--- src/rtl/imem_access_ctrl_if.sv ---
// Fetch, loader and memory-port signal bundle for the instruction memory controller.
// Pure wiring; no state and no latency.
// Flow control is positional only: the loader and fetch sides have no ready, so stall gates the CPU.
interface imem_access_ctrl_if #(
   parameter int IDX_W = 8
);
   logic              fetch_req;
   logic [31:0]       fetch_addr;
   logic              fetch_valid;
   logic [31:0]       fetch_instr;
   logic              fetch_err;
   logic              cpu_stall;
   logic              ld_start;
   logic              ld_wr;
   logic [31:0]       ld_addr;
   logic [31:0]       ld_wdata;
   logic              ld_end;
   logic              ld_err;
   logic              ld_timeout;
   logic [IDX_W:0]    ld_count;
   logic [31:0]       mem_addr;
   logic              mem_we;
   logic [31:0]       mem_wdata;
   logic [31:0]       mem_rdata;

   // controller side
   modport master (
      input  fetch_req, fetch_addr, ld_start, ld_wr, ld_addr, ld_wdata, ld_end, mem_rdata,
      output fetch_valid, fetch_instr, fetch_err, cpu_stall, ld_err, ld_timeout, ld_count,
             mem_addr, mem_we, mem_wdata
   );

   // CPU / loader / memory side
   modport slave (
      output fetch_req, fetch_addr, ld_start, ld_wr, ld_addr, ld_wdata, ld_end, mem_rdata,
      input  fetch_valid, fetch_instr, fetch_err, cpu_stall, ld_err, ld_timeout, ld_count,
             mem_addr, mem_we, mem_wdata
   );
endinterface

--- src/rtl/imem_access_ctrl.sv ---
// Arbitrates the single instruction-memory port between CPU fetch (RUN) and boot-loader writes (LOAD).
// Fetch latency 1 cycle, back-to-back; loader writes land on the same clock edge they are presented.
// CPU is held via cpu_stall during LOAD and FLUSH; bad loader writes are dropped and flagged.
module imem_access_ctrl #(
   parameter int DEPTH      = 256,
   parameter int IDX_W      = 8,
   parameter int LD_TIMEOUT = 1024
) (
   input  logic                 clk,
   input  logic                 rst,
   imem_access_ctrl_if.master   bus
);
   localparam int CNT_W = $clog2(LD_TIMEOUT + 1);

   typedef enum logic [1:0] {RUN, LOAD, FLUSH} state_t;

   state_t            state, state_nxt;
   logic [CNT_W-1:0]  idle_cnt;
   logic              ld_addr_ok;
   logic              fetch_bad;
   logic              timeout_hit;

   // DEPTH is a power of two, so "index >= DEPTH" reduces to any bit above the index being set
   assign ld_addr_ok  = (bus.ld_addr[1:0] == 2'b00) && (bus.ld_addr[31:IDX_W+2] == '0);
   assign fetch_bad   = (bus.fetch_addr[1:0] != 2'b00) || (bus.fetch_addr[31:IDX_W+2] != '0);
   // the idle cycle that would bring the counter to LD_TIMEOUT-1 is the last LOAD cycle
   assign timeout_hit = (state == LOAD) && !bus.ld_wr && (idle_cnt == CNT_W'(LD_TIMEOUT - 2));

   // state register
   always_ff @(posedge clk or posedge rst) begin
      if (rst) state <= RUN;
      else     state <= state_nxt;
   end

   // next-state and memory-port steering
   always_comb begin
      state_nxt     = state;
      bus.cpu_stall = 1'b0;
      bus.mem_addr  = bus.fetch_addr;
      bus.mem_we    = 1'b0;
      bus.mem_wdata = '0;
      case (state)
         RUN: begin
            if (bus.ld_start) state_nxt = LOAD;
         end
         LOAD: begin
            bus.cpu_stall = 1'b1;
            bus.mem_addr  = bus.ld_addr;
            bus.mem_wdata = bus.ld_wdata;
            bus.mem_we    = bus.ld_wr && ld_addr_ok && !rst;
            if (bus.ld_end || timeout_hit) state_nxt = FLUSH;
         end
         FLUSH: begin
            bus.cpu_stall = 1'b1;
            state_nxt     = RUN;
         end
         default: state_nxt = RUN;
      endcase
   end

   // fetch response register: only RUN serves fetches
   always_ff @(posedge clk or posedge rst) begin
      if (rst) begin
         bus.fetch_valid <= 1'b0;
         bus.fetch_instr <= '0;
         bus.fetch_err   <= 1'b0;
      end else if (state == RUN && bus.fetch_req) begin
         bus.fetch_valid <= 1'b1;
         bus.fetch_err   <= fetch_bad;
         bus.fetch_instr <= fetch_bad ? 32'h0000_0000 : bus.mem_rdata;
      end else begin
         bus.fetch_valid <= 1'b0;
      end
   end

   // load bookkeeping: cleared on entry to LOAD, held afterwards until the next load
   always_ff @(posedge clk or posedge rst) begin
      if (rst) begin
         bus.ld_count   <= '0;
         bus.ld_err     <= 1'b0;
         bus.ld_timeout <= 1'b0;
         idle_cnt       <= '0;
      end else if (state == RUN && bus.ld_start) begin
         bus.ld_count   <= '0;
         bus.ld_err     <= 1'b0;
         bus.ld_timeout <= 1'b0;
         idle_cnt       <= '0;
      end else if (state == LOAD) begin
         if (bus.ld_wr) begin
            idle_cnt <= '0;
            if (!ld_addr_ok)
               bus.ld_err <= 1'b1;
            else if (bus.ld_count < (IDX_W+1)'(DEPTH))
               bus.ld_count <= bus.ld_count + 1'b1;
         end else begin
            idle_cnt <= idle_cnt + 1'b1;
            if (timeout_hit) bus.ld_timeout <= 1'b1;
         end
      end
   end
endmodule

--- src/flat_wrapper.sv ---
// flat-port wrapper written by rule: the top's interface ports become plain ports
module imem_access_ctrl_flat 
#(
   parameter int DEPTH      = 256,
   parameter int IDX_W      = 8,
   parameter int LD_TIMEOUT = 1024
)
  (clk, rst, bus_fetch_req, bus_fetch_addr, bus_ld_start, bus_ld_wr, bus_ld_addr, bus_ld_wdata, bus_ld_end, bus_mem_rdata, bus_fetch_valid, bus_fetch_instr, bus_fetch_err, bus_cpu_stall, bus_ld_err, bus_ld_timeout, bus_ld_count, bus_mem_addr, bus_mem_we, bus_mem_wdata);
  imem_access_ctrl_if #(.IDX_W(IDX_W)) bus_i ();
  input  logic clk;
  input  logic rst;
  input wire logic [$bits(bus_i.fetch_req)-1:0] bus_fetch_req;
  input wire logic [$bits(bus_i.fetch_addr)-1:0] bus_fetch_addr;
  input wire logic [$bits(bus_i.ld_start)-1:0] bus_ld_start;
  input wire logic [$bits(bus_i.ld_wr)-1:0] bus_ld_wr;
  input wire logic [$bits(bus_i.ld_addr)-1:0] bus_ld_addr;
  input wire logic [$bits(bus_i.ld_wdata)-1:0] bus_ld_wdata;
  input wire logic [$bits(bus_i.ld_end)-1:0] bus_ld_end;
  input wire logic [$bits(bus_i.mem_rdata)-1:0] bus_mem_rdata;
  output wire logic [$bits(bus_i.fetch_valid)-1:0] bus_fetch_valid;
  output wire logic [$bits(bus_i.fetch_instr)-1:0] bus_fetch_instr;
  output wire logic [$bits(bus_i.fetch_err)-1:0] bus_fetch_err;
  output wire logic [$bits(bus_i.cpu_stall)-1:0] bus_cpu_stall;
  output wire logic [$bits(bus_i.ld_err)-1:0] bus_ld_err;
  output wire logic [$bits(bus_i.ld_timeout)-1:0] bus_ld_timeout;
  output wire logic [$bits(bus_i.ld_count)-1:0] bus_ld_count;
  output wire logic [$bits(bus_i.mem_addr)-1:0] bus_mem_addr;
  output wire logic [$bits(bus_i.mem_we)-1:0] bus_mem_we;
  output wire logic [$bits(bus_i.mem_wdata)-1:0] bus_mem_wdata;
  assign bus_i.fetch_req = bus_fetch_req;
  assign bus_i.fetch_addr = bus_fetch_addr;
  assign bus_i.ld_start = bus_ld_start;
  assign bus_i.ld_wr = bus_ld_wr;
  assign bus_i.ld_addr = bus_ld_addr;
  assign bus_i.ld_wdata = bus_ld_wdata;
  assign bus_i.ld_end = bus_ld_end;
  assign bus_i.mem_rdata = bus_mem_rdata;
  assign bus_fetch_valid = bus_i.fetch_valid;
  assign bus_fetch_instr = bus_i.fetch_instr;
  assign bus_fetch_err = bus_i.fetch_err;
  assign bus_cpu_stall = bus_i.cpu_stall;
  assign bus_ld_err = bus_i.ld_err;
  assign bus_ld_timeout = bus_i.ld_timeout;
  assign bus_ld_count = bus_i.ld_count;
  assign bus_mem_addr = bus_i.mem_addr;
  assign bus_mem_we = bus_i.mem_we;
  assign bus_mem_wdata = bus_i.mem_wdata;
  imem_access_ctrl #(.DEPTH(DEPTH), .IDX_W(IDX_W), .LD_TIMEOUT(LD_TIMEOUT)) u_core (.clk(clk), .rst(rst), .bus(bus_i));
endmodule
--- config.mk ---
export PLATFORM = asap7
export DESIGN_NAME = imem_access_ctrl_flat
export DESIGN_NICKNAME = d
export VERILOG_FILES = /design/src/rtl/imem_access_ctrl_if.sv /design/src/rtl/imem_access_ctrl.sv /design/src/flat_wrapper.sv
export SDC_FILE = /design/constraint.sdc
export NUM_CORES = 1
export LEC_CHECK = 0
export ABC_AREA = 0
export BUFFER_PORTS_ARGS = -buffer_cell BUFx3_ASAP7_75t_R
export CAP_MARGIN = 10
export CORE_MARGIN = 1
export CORE_UTILIZATION = 46
export CORNER = TC
export CTS_CLUSTER_SIZE = 25
export DETAILED_ROUTE_END_ITERATION = 12
export PLACE_DENSITY = 0.83
export SETUP_SLACK_MARGIN = 5.0
export SYNTH_ARGS = -nofsm -noshare
export SYNTH_HDL_FRONTEND = slang
export SYNTH_SLANG_ARGS = --single-unit
--- constraint.sdc ---
# times in ps, capacitances in fF
create_clock -name clk -period 320 [get_ports clk]
set_clock_uncertainty 10 [all_clocks]
set_input_delay 32 -clock clk [delete_from_list [all_inputs] [get_ports clk]]
set_output_delay 32 -clock clk [all_outputs]
set_load 5 [all_outputs]
## Yosys cells after proc, flatten, opt, wreduce, memory -nomap -nowiden

Index checks and enable logic that the tools add are counted.

- Register bits: 58

- Add/sub/neg operators: 2
- Order comparisons: 1
- Equal/unequal tests: 7
- Multiplexer cells: 25
- Reductions and logical operators: 26

Operators by type and width:

| kind | count |
|---|---|
| $mux 32 | 3 |
| $mux 9 | 5 |
| $mux 11 | 3 |
| $logic_not 22->1 | 1 |
| $reduce_bool 22->1 | 1 |
| $reduce_bool 2->1 | 6 |
| $add 11x1->11 const B | 1 |
| $eq 11x10->1 const B | 1 |
| $mux 1 | 11 |
| $add 9x1->9 const B | 1 |
| $lt 9x9->1 const B | 1 |
| $logic_and 1x1->1 | 7 |
| $reduce_and 3->1 | 2 |
| $logic_not 2->1 | 2 |
| $mux 2 | 2 |
| $ne 2x1->1 const B | 2 |
| $ne 2x2->1 const B | 2 |
| $pmux 2 s2 | 1 |
| $reduce_and 4->1 | 1 |
| $eq 2x1->1 const B | 1 |
| $eq 2x2->1 const B | 1 |
| $logic_not 1->1 | 2 |
| $logic_or 1x1->1 | 2 |
| $reduce_and 2->1 | 1 |
| $reduce_or 2->1 | 1 |

## Longest topological paths before layout

Gate-level depths: netlist of run 1.

- Depth after elaboration: 7
- Depth in mapped cells: 7

## Worst setup path after synthesis of run 1

OpenSTA, ideal clock, no wires.

- Kind: input to output
- Start: input port rst
- End: output port bus_mem_we
- Data arrival time: 297.9 ps
- Path slack: -19.9 ps
- Stages: 2
- Cell sequence: INVx1 -> AND4x1

- Word-level cells in the longest chain between the ends: 3

Ends and longest elaborated chain:

| what | RTL line | source |
|---|---|---|
| start, declared | flat_wrapper.sv:11 | `input logic rst;` |
| $logic_not 1->1 (no source line) | - |  |
| $logic_and 1x1->1 | imem_access_ctrl.sv:50 | `bus.mem_we = bus.ld_wr && ld_addr_ok && !rst;` |
| $mux 1 | imem_access_ctrl.sv:42 | `case (state)` |
| end, declared | flat_wrapper.sv:28 | `output wire logic [$bits(bus_i.mem_we)-1:0] bus_mem_we;` |

No other way between the ends.

## Worst setup path after layout of run 1

- Start: register u_core.state[0]
- End: output port bus_mem_wdata[20]

- Word-level cells in the longest chain between the ends: 2

Ends and longest elaborated chain:

| what | RTL line | source |
|---|---|---|
| start, declared | imem_access_ctrl.sv:17 | `state_t state, state_nxt;` |
| start signal, assigned | imem_access_ctrl.sv:32 | `else state <= state_nxt;` |
| $eq 2x1->1 | imem_access_ctrl.sv:42 |  |
| $mux 32 | imem_access_ctrl.sv:42 |  |
| end, declared | flat_wrapper.sv:29 | `output wire logic [$bits(bus_i.mem_wdata)-1:0] bus_mem_wdata;` |

No other way between the ends.

==> results of run 1 <==
synth_stat cells:
library cell,instances
AO21x1,36
OR2x2,2
DFFASRHQNx1,58
OR5x1,6
OAI21x1,4
AND3x2,1
BUFx2,24
NOR2x1,8
INVx1,59
AO32x1,1
XNOR2x2,1
XOR2x2,4
OR3x1,12
OA21x2,6
AO21x2,1
TIEHIx1,1
AO31x2,5
NOR3x1,2
NAND2x1,9
OR4x1,16
AND5x1,3
AND2x2,11
AND4x1,1
AOI21x1,5
AO22x1,32
AND3x1,73
OA211x2,2
registers in the layout, summed over array words and instances, names as in the netlist:
| name | flops |
|---|---|
| u_core.bus.fetch_instr | 32 |
| u_core.bus.fetch_valid | 1 |
| u_core.bus.ld_err | 1 |
| u_core.bus.fetch_err | 1 |
| u_core.idle_cnt | 11 |
| u_core.bus.ld_count | 9 |
| u_core.bus.ld_timeout | 1 |
| u_core.state | 2 |
metal layers:
layer	vias up	routed length, µm	track usage
M1	2041	-	-
M2	2835	508	0.2510
M3	536	792	0.2473
M4	182	271	0.07344
M5	4	193	0.06785
M6	0	1	0
M7	-	0	0
critical path: cells and delay by family (launching register included):
family	cells	cell delay, ps
AND/OR/NAND/NOR	1	29
flip-flops	1	75
buffers and inverters	4	96
power breakdown:
| group | switching [mW] | leakage (nW) | internal [mW] |
|---|---|---|---|
| logic | 0.273 | 63.9 | 0.231 |
| clock network | 0.0793 | 1.75 | 0.0689 |
| registers | 0.00814 | 8.33 | 0.135 |
| total | 0.360 | 73.9 | 0.436 |
cells by family after synthesis:
family / synth area share
flops: 0.4306
buf+inv: 0.08481
other cells: 0.0008567
simple gates: 0.2599
xor+xnor: 0.01571
compound gates: 0.2082
stage by stage:
| stage | TNS (ps) | util |
|---|---|---|
| floorplan | 0 | - |
| detailed placement | 0 | 0.7096 |
| global placement | 0 | 0.7096 |
| CTS | 0 | 0.7741 |
| global route | -8.006 | 0.7878 |
| finish | 0 | 0.7878 |
how the worst max path moves through the flow:
stage	from	to	slack, ps	cells past startpoint
3_5_place_dp	bus_ld_addr[20]	u_core.bus.ld_count[2]	22	7
3_3_place_gp	bus_ld_addr[20]	u_core.bus.ld_count[2]	25	7
2_1_floorplan	u_core.idle_cnt[3]	u_core.idle_cnt[8]	29	5
6_report	u_core.state[0]	bus_mem_wdata[20]	11	5
5_1_grt	u_core.state[0]	bus_mem_wdata[22]	-1	5
4_1_cts	u_core.state[0]	bus_mem_addr[21]	9	5
layout make-up:
class,instances,area [µm²]
clock buffers,12,1.239
multi-input cells,241,24.82
tie cells,58,2.537
inverters,59,2.624
flip-flops and latches,58,21.99
well taps,76,2.216
fillers,485,22.80
repair buffers,331,29.01
clock inverters,3,0.2479
repair_timing:
action | CTS | global route
cloned | 0 | 4
hold buffers | 68 | 0
pin swaps | 0 | 2
resized for setup | 8 | 12
setup buffers | 3 | 4
hold endpoints to repair | 37 | 0
endpoints found under the setup margin | 65 | 32
==> impl_metrics.csv, run 1 <==
group,metric,value,unit
worst_setup_path,reg2reg_slack,22,ps
sta,fin_crit,309.4,ps
placement,dpl_cell_area,76.27,µm²
clock_tree,numCtsBuffers,9,
sta,hold_violations,0,
clock_tree,cts_buffer_depth,2,
sta,min_period_over_period,0.9669,
placement,dp.cells,744,
clock_tree,htreeDepth,3,
power,p_leak,73.94,nW
cells_and_area,antenna_cells,0,
worst_hold_path,hold_path.startpoint,"bus_mem_rdata[10]",
power,total_power,795.6,µW
clock_tree,clockRootBuffer,"BUFx2",
sta,maxClockFrequency,3.232,GHz
placement,dp_hpwl,1303,µm
synth,yosysTopAreaCell,"DFFASRHQNx1",
cells_and_area,layout_commonest_cell,"BUFx3",
placement,dp_worst_setup_slack,22.19,ps
worst_hold_path,hold_path.class,"input port to flop",
worst_setup_path,r2r-end,"u_core.idle_cnt[8]",
worst_setup_path,cpMaxStageDelayCell,"DFFASRHQNx1",
power,peakVddDrop,5.386,mV
worst_setup_path,critPathArrivalTime,267,ps
route,wl_per_cell,2.109,µm
global_route,grt.total_usage,0.1288,
synth,synth_top_area_share,0.4306,
floorplanning,start_util,0.4750,
floorplanning,die_h,12.54,µm
floorplanning,ioPinCount,245,
synth,avgSynthCellArea,0.1333,µm²
route,drc_errors,0,
cells_and_area,syn_to_final_growth,65.85,%
floorplanning,die_area,157.1,µm²
synth,syn_inst,383,
power,p_per_area,9395,nW/µm²
worst_setup_path,worstReg2RegStart,"u_core.state[0]",
worst_setup_path,critPathCaptureType,"output pin",
sta,setup_viol,0,
job,drv_cap,0,
worst_hold_path,hold_depth,4,
global_route,grt_pass1_vias,5413,
synth,syn_area,51.06,µm²
sta,worst_slew_pin_slew,164.0,ps
route,drt_pre_antenna_iters,4,
sta,rsz0062_at_grt,"true",
worst_setup_path,cpPeakStageDelay,75,ps
synth,synth_area_leaders,"DFFASRHQNx1 (43%), AND3x1 (13%), AO22x1 (8.2%)",
placement,gp_congestion,0.6251,
worst_setup_path,cp_data_required_time,278,ps
cells_and_area,drive_above_1_share,0.5013,
clock_tree,cts.sinks,58,
floorplanning,core_region_area,107.5,µm²
cells_and_area,nets,892,
clock_tree,path_clk_slew,32,ps
synth,synth_cell_types,27,
floorplanning,die-width,12.54,µm
cells_and_area,fin_area,84.68,µm²
worst_hold_path,holdPathEnd,"u_core.bus.fetch_instr[10]",
sta,holdWs,6.310,ps
worst_setup_path,r2r_cells,6,
clock_tree,cts_tree,"built",
route,drt_wl_total,1767,µm
global_route,grt_pass1_wl,2576,µm
route,ant_nets,0,
worst_setup_path,worstPathMaxFanout,32,
placement,port_buffers,244,
synth,ys_seq_elements,58,
route,routed_via_density,6.680,
synth,yosysWarnings,1,
global_route,grt_max_degree,66,
worst_setup_path,path_class,"flop to output pin",
worst_setup_path,path_cells,"INVx3 > BUFx6f > BUFx12f > AND3x1 > BUFx3",
floorplanning,fp-row-count,38,
sta,drv_slew,0,
global_route,gr-total-overflow,0,
cells_and_area,mostFrequentLayoutCells,"BUFx3 (253), BUFx2 (77), AND3x1 (73)",
cells_and_area,stdcell_count,838,
route,drt_iter0_drc,137,
outcome,status,"finished clean",
sta,setup_slack,10.59,ps
worst_setup_path,cp-start-kind,"flop",
clock_tree,insertion_delay,61,ps
synth,synth-seq-area-share,0.4306,
route,vias,5598,
sta,maxSlewHeadroom,0.4874,
(Power assumes the default switching activity.)
==> inputs of run 2 (changes only) <==
- MAX_ROUTING_LAYER: unset -> M5
- REMOVE_ABC_BUFFERS: unset -> 1
==> impl_metrics.csv, run 2 (synthesis results as in run 1) <==
group,metric,value,unit
outcome,status,"finished clean",
sta,maxClockFrequency,3.184,GHz
job,drv_cap,0,
power,peakVddDrop,4.706,mV
route,wl_per_cell,2.170,µm
sta,min_period_over_period,0.9814,
global_route,grt_max_degree,59,
floorplanning,die_h,12.54,µm
clock_tree,numCtsBuffers,9,
worst_setup_path,critPathCaptureType,"output pin",
route,routed_via_density,6.674,
power,comb_power_share,0.654,
worst_hold_path,hold_path.startpoint,"bus_mem_rdata[29]",
route,drt_wl_total,1862,µm
placement,dp_worst_setup_slack,14.95,ps
cells_and_area,mostFrequentLayoutCells,"BUFx3 (259), BUFx2 (89), AND3x1 (73)",
clock_tree,cts_tree,"built",
worst_hold_path,hold_depth,4,
sta,worst_slew_pin_slew,166.0,ps
global_route,grt.total_usage,0.1788,
worst_hold_path,holdPathEnd,"u_core.bus.fetch_instr[29]",
global_route,gr-total-overflow,0,
worst_setup_path,r2r-end,"u_core.idle_cnt[8]",
power,switching_share,0.4754,
route,vias,5726,
sta,rsz0062_at_grt,"true",
worst_setup_path,worstReg2RegStart,"u_core.idle_cnt[4]",
cells_and_area,fin_area,86.20,µm²
cells_and_area,largest_reg_flops,32,
worst_hold_path,hold_path.class,"input port to flop",
placement,gp_congestion,0.6760,
worst_setup_path,reg2reg_slack,15,ps
cells_and_area,antenna_cells,0,
sta,setup_tns,0,ps
worst_setup_path,critPathArrivalTime,272,ps
clock_tree,cts_buffer_depth,2,
power,p_leak,75.26,nW
route,drt_pre_antenna_iters,4,
floorplanning,core_region_area,107.5,µm²
sta,drv_slew,0,
floorplanning,ioPinCount,245,
sta,fin_crit,314.1,ps
sta,setup_viol,0,
clock_tree,insertion_delay,64,ps
power,total_power,796.4,µW
global_route,grt_pass1_vias,5618,
cells_and_area,top_register,"u_core.bus.fetch_instr",
power,p_per_area,9239,nW/µm²
power,internal_power,417.7,µW
floorplanning,die-width,12.54,µm
worst_setup_path,cp-start-kind,"flop",
sta,holdWs,5.102,ps
cells_and_area,drive_above_1_share,0.5141,
global_route,grt_pass1_wl,2693,µm
cells_and_area,stdcell_count,858,
clock_tree,clockRootBuffer,"BUFx2",
floorplanning,die_area,157.1,µm²
clock_tree,path_clk_slew,39,ps
cells_and_area,layout_commonest_cell,"BUFx3",
floorplanning,start_util,0.4750,
worst_setup_path,cp_data_required_time,278,ps
cells_and_area,syn_to_final_growth,68.82,%
route,ant_nets,0,
placement,port_buffers,244,
placement,dpl_cell_area,76.53,µm²
worst_setup_path,startpoint,"u_core.state[0]",
worst_setup_path,r2r_cells,5,
sta,maxSlewHeadroom,0.4811,
floorplanning,fp-row-count,38,
cells_and_area,final_util,0.8020,
sta,setup_slack,5.940,ps
power,p_clk_frac,0.166,
sta,hold_violations,0,
route,drc_errors,0,
cells_and_area,nets,911,
clock_tree,htreeDepth,3,
clock_tree,cts.sinks,58,
worst_setup_path,worstPathMaxFanout,9,
placement,dp_hpwl,1308,µm
power,power_frac_seq,0.180,
worst_setup_path,path_class,"flop to output pin",
route,drt_iter0_drc,142,
power,switchingPower,378.6,µW
cells_and_area,reg_top3,"u_core.bus.fetch_instr: 32 flops, u_core.idle_cnt: 11 flops, u_core.bus.ld_count: 9 flops",
placement,dp.cells,745,
[run 2: timing repair]
action / 4_1_cts / 5_1_grt
pin swaps: 0 / 1
endpoints found under the setup margin: 64 / 65
hold buffers: 69 / 11
hold endpoints to repair: 40 / 11
setup buffers: 9 / 4
resized for setup: 6 / 10
gates cloned: 5 / 2
[run 2: how the worst max path moves through the flow]
stage,endpoint,cells past startpoint
4_1_cts,bus_mem_wdata[29],5
3_5_place_dp,bus_mem_we,6
6_report,bus_mem_addr[12],6
5_1_grt,bus_mem_addr[1],6
2_1_floorplan,u_core.bus.fetch_instr[0],5
3_3_place_gp,bus_mem_we,6
[run 2: metal layers]
| layer | share of wire | wire length [µm] | track usage |
|---|---|---|---|
| M3 | 0.49 | 918 | 0.2886 |
| M5 | 0.068 | 127 | 0.05439 |
| M6 | 0 | 0 | - |
| M7 | 0 | 0 | - |
| M4 | 0.15 | 271 | 0.05807 |
| M2 | 0.29 | 546 | 0.2705 |
[run 2: layout make-up]
cell class | count | area (µm²)
clock buffer | 9 | 0.6561
clock inverter | 7 | 0.8456
fill | 464 | 21.29
inverter | 59 | 2.610
multi-input combinational | 241 | 24.82
sequential | 58 | 21.99
tap | 76 | 2.216
tie | 58 | 2.537
timing repair buffer | 350 | 30.53
[run 2: power groups by stage]
stage | clock network (mW) | registers, mW | logic (mW)
detailed placement | 0 | 0.150 | 0.449
CTS | 0.131 | 0.143 | 0.504
floorplan | 0 | 0.159 | 0.276
global route | 0.139 | 0.144 | 0.535
finish | 0.132 | 0.144 | 0.521
global placement | 0 | 0.150 | 0.445
[run 2: worst max-delay path: stages, from the launching register on]
cell and delay [ps]:
DFFASRHQNx1 71, INVx2 22, BUFx16f 25, NAND2x2 16
BUFx12f 23, AO21x1 24, BUFx3 24
==> inputs of run 3 (changes only) <==
- CELL_PAD_IN_SITES_DETAIL_PLACEMENT: unset -> 0
- CELL_PAD_IN_SITES_GLOBAL_PLACEMENT: unset -> 1
- CORE_UTILIZATION: 46 -> 33
- CTS_CLUSTER_SIZE: 25 -> 10
- MAX_ROUTING_LAYER: M5 -> unset
- PLACE_DENSITY: 0.83 -> unset
- PLACE_DENSITY_LB_ADDON: unset -> 0.1
==> impl_metrics.csv, run 3 (synthesis results as in run 1) <==
group,metric,value,unit
floorplanning,start_util,0.3398,
sta,setup_slack,8.502,ps
floorplanning,die-width,14.44,µm
clock_tree,clockRootBuffer,"BUFx4",
route,drt_wl_total,1746,µm
route,drc_errors,0,
clock_tree,path_clk_slew,23,ps
job,drv_cap,0,
power,p_leak,74.40,nW
route,wl_per_cell,2.040,µm
placement,port_buffers,244,
sta,maxSlewHeadroom,0.4404,
worst_setup_path,critPathArrivalTime,270,ps
cells_and_area,syn_to_final_growth,67.48,%
clock_tree,insertion_delay,62,ps
sta,drv_slew,0,
global_route,grt_max_degree,59,
floorplanning,ioPinCount,245,
route,drt_iter0_drc,145,
placement,dp_hpwl,1330,µm
worst_setup_path,cp-start-kind,"flop",
cells_and_area,layout_commonest_cell,"BUFx3",
sta,fin_crit,311.5,ps
cells_and_area,top_register,"u_core.bus.fetch_instr",
worst_setup_path,path_delay_family,"buffers and inverters",
power,p_per_area,9593,nW/µm²
cells_and_area,fillCellCount,853,
global_route,grt.total_usage,0.09986,
worst_setup_path,critPathCaptureType,"output pin",
placement,dp_worst_setup_slack,11.95,ps
worst_hold_path,hold_path.class,"input port to flop",
clock_tree,cts_tree,"built",
cells_and_area,largest_reg_flops,32,
power,total_power,820.3,µW
route,routed_via_density,6.347,
clock_tree,cts.sinks,58,
floorplanning,core_region_area,150.2,µm²
worst_setup_path,cp_data_required_time,278,ps
clock_tree,cts_buffer_depth,2,
worst_setup_path,worstPathMaxFanout,11,
power,peakVddDrop,2.823,mV
route,m2_length,568,µm
route,drt_pre_antenna_iters,4,
global_route,grt_pass1_vias,5391,
route,vias,5433,
sta,setup_viol,0,
worst_setup_path,cpPeakStageDelay,67,ps
sta,rsz0062_at_grt,"true",
clock_tree,numCtsBuffers,9,
sta,hold_violations,0,
floorplanning,die_area,208.5,µm²
cells_and_area,reg_top3,"u_core.bus.fetch_instr: 32 flops, u_core.idle_cnt: 11 flops, u_core.bus.ld_count: 9 flops",
cells_and_area,ff_latch_area,21.99,µm²
cells_and_area,drive_above_1_share,0.5039,
global_route,gr-total-overflow,0,
worst_setup_path,cpMaxStageDelayCell,"DFFASRHQNx1",
worst_setup_path,critPathBufInv,4,
sta,worst_slew_pin_slew,179.1,ps
cells_and_area,nets,895,
cells_and_area,mostFrequentLayoutCells,"BUFx3 (252), AND3x1 (73), BUFx2 (68)",
worst_setup_path,path_class,"flop to output pin",
route,wl_m3,768,µm
global_route,grt_pass1_wl,2645,µm
placement,gp_congestion,0.5896,
cells_and_area,multi_input_area,24.76,µm²
worst_setup_path,path_cells,"INVx2 > BUFx12f > BUFx6f > AND3x1 > AO21x1 > BUFx3",
route,ant_nets,0,
sta,min_period_over_period,0.9734,
floorplanning,die_h,14.44,µm
sta,maxClockFrequency,3.210,GHz
route,wl_m4,232,µm
clock_tree,htreeDepth,3,
cells_and_area,antenna_cells,0,
floorplanning,fp-row-count,45,
outcome,status,"finished clean",
[run 3: cell count changes in the layout (fill, tap and decap cells not counted), moves of 2 or more]
cell / before / now
INVx4: 0 / 2
BUFx6f: 6 / 9
BUFx2: 89 / 68
BUFx4: 0 / 10
INVx5: 3 / 0
BUFx3: 259 / 252
[run 3: final cells by class]
| class | instances | area share |
|---|---|---|
| timing repair buffer | 334 | 0.3422 |
| inverter | 59 | 0.03052 |
| multi-input combinational | 241 | 0.2895 |
| sequential | 58 | 0.2571 |
| clock inverter | 5 | 0.005115 |
| tie | 58 | 0.02967 |
| clock buffer | 11 | 0.01517 |
| tap | 90 | 0.03069 |
[run 3: timing repair]
action | 4_1_cts | 5_1_grt
hold buffers | 68 | 0
pin swaps | 0 | 3
cloned | 2 | 2
setup buffers | 5 | 2
hold endpoints to repair | 37 | 0
resized for setup | 13 | 5
setup endpoints to repair | 65 | 46
[run 3: through the flow]
step                cell area [µm²]  instances    util  TNS, ps  hold slack (ps)
floorplan                     51.80        416       -   -16267            28.74
global placement              77.00        761  0.5125        0            43.84
detailed placement            77.00        761  0.5125        0            44.19
CTS                           84.91        852  0.5652        0            6.024
global route                  85.51        856  0.5691   -19.48            4.240
finish                        85.51        856  0.5691        0            8.222
[run 3: layer usage]
| metal | global-route usage | part of all wire |
|---|---|---|
| M2 | 0.1908 | 0.33 |
| M5 | 0.06385 | 0.10 |
| M4 | 0.05979 | 0.13 |
| M6 | 0 | 0 |
| M7 | 0 | 0 |
| M3 | 0.1825 | 0.44 |
[run 3: worst register-to-register path, stage delays in order, from the launching register on]
cell	delay (ps)
DFFASRHQNx1	67
INVx2	24
BUFx6f	22
BUFx3	17
OAI21x1	22
OR5x1	64
XOR2x2	40
AND2x2	19
[run 3: where the power goes]
part / leakage [nW] / total (mW) / switching (mW) / internal, mW
Clock: 2.13 / 0.168 / 0.0867 / 0.0813
Sequential: 8.33 / 0.144 / 0.00829 / 0.136
Combinational: 63.9 / 0.508 / 0.274 / 0.234
[run 3: worst paths after layout]
| check | start | endpoint | slack, ps | cells past startpoint |
|---|---|---|---|---|
| min reg2reg | u_core.bus.fetch_err | u_core.bus.fetch_err | 48 | 1 |
| min | bus_mem_rdata[18] | u_core.bus.fetch_instr[18] | 8 | 4 |
| max reg2reg | u_core.state[0] | u_core.idle_cnt[8] | 19 | 7 |
| min in group asynchronous | rst | u_core.bus.fetch_instr[1] | 10 | 3 |
| max | u_core.state[0] | bus_mem_addr[30] | 9 | 6 |
| max in group asynchronous | rst | u_core.bus.ld_count[4] | 244 | 3 |
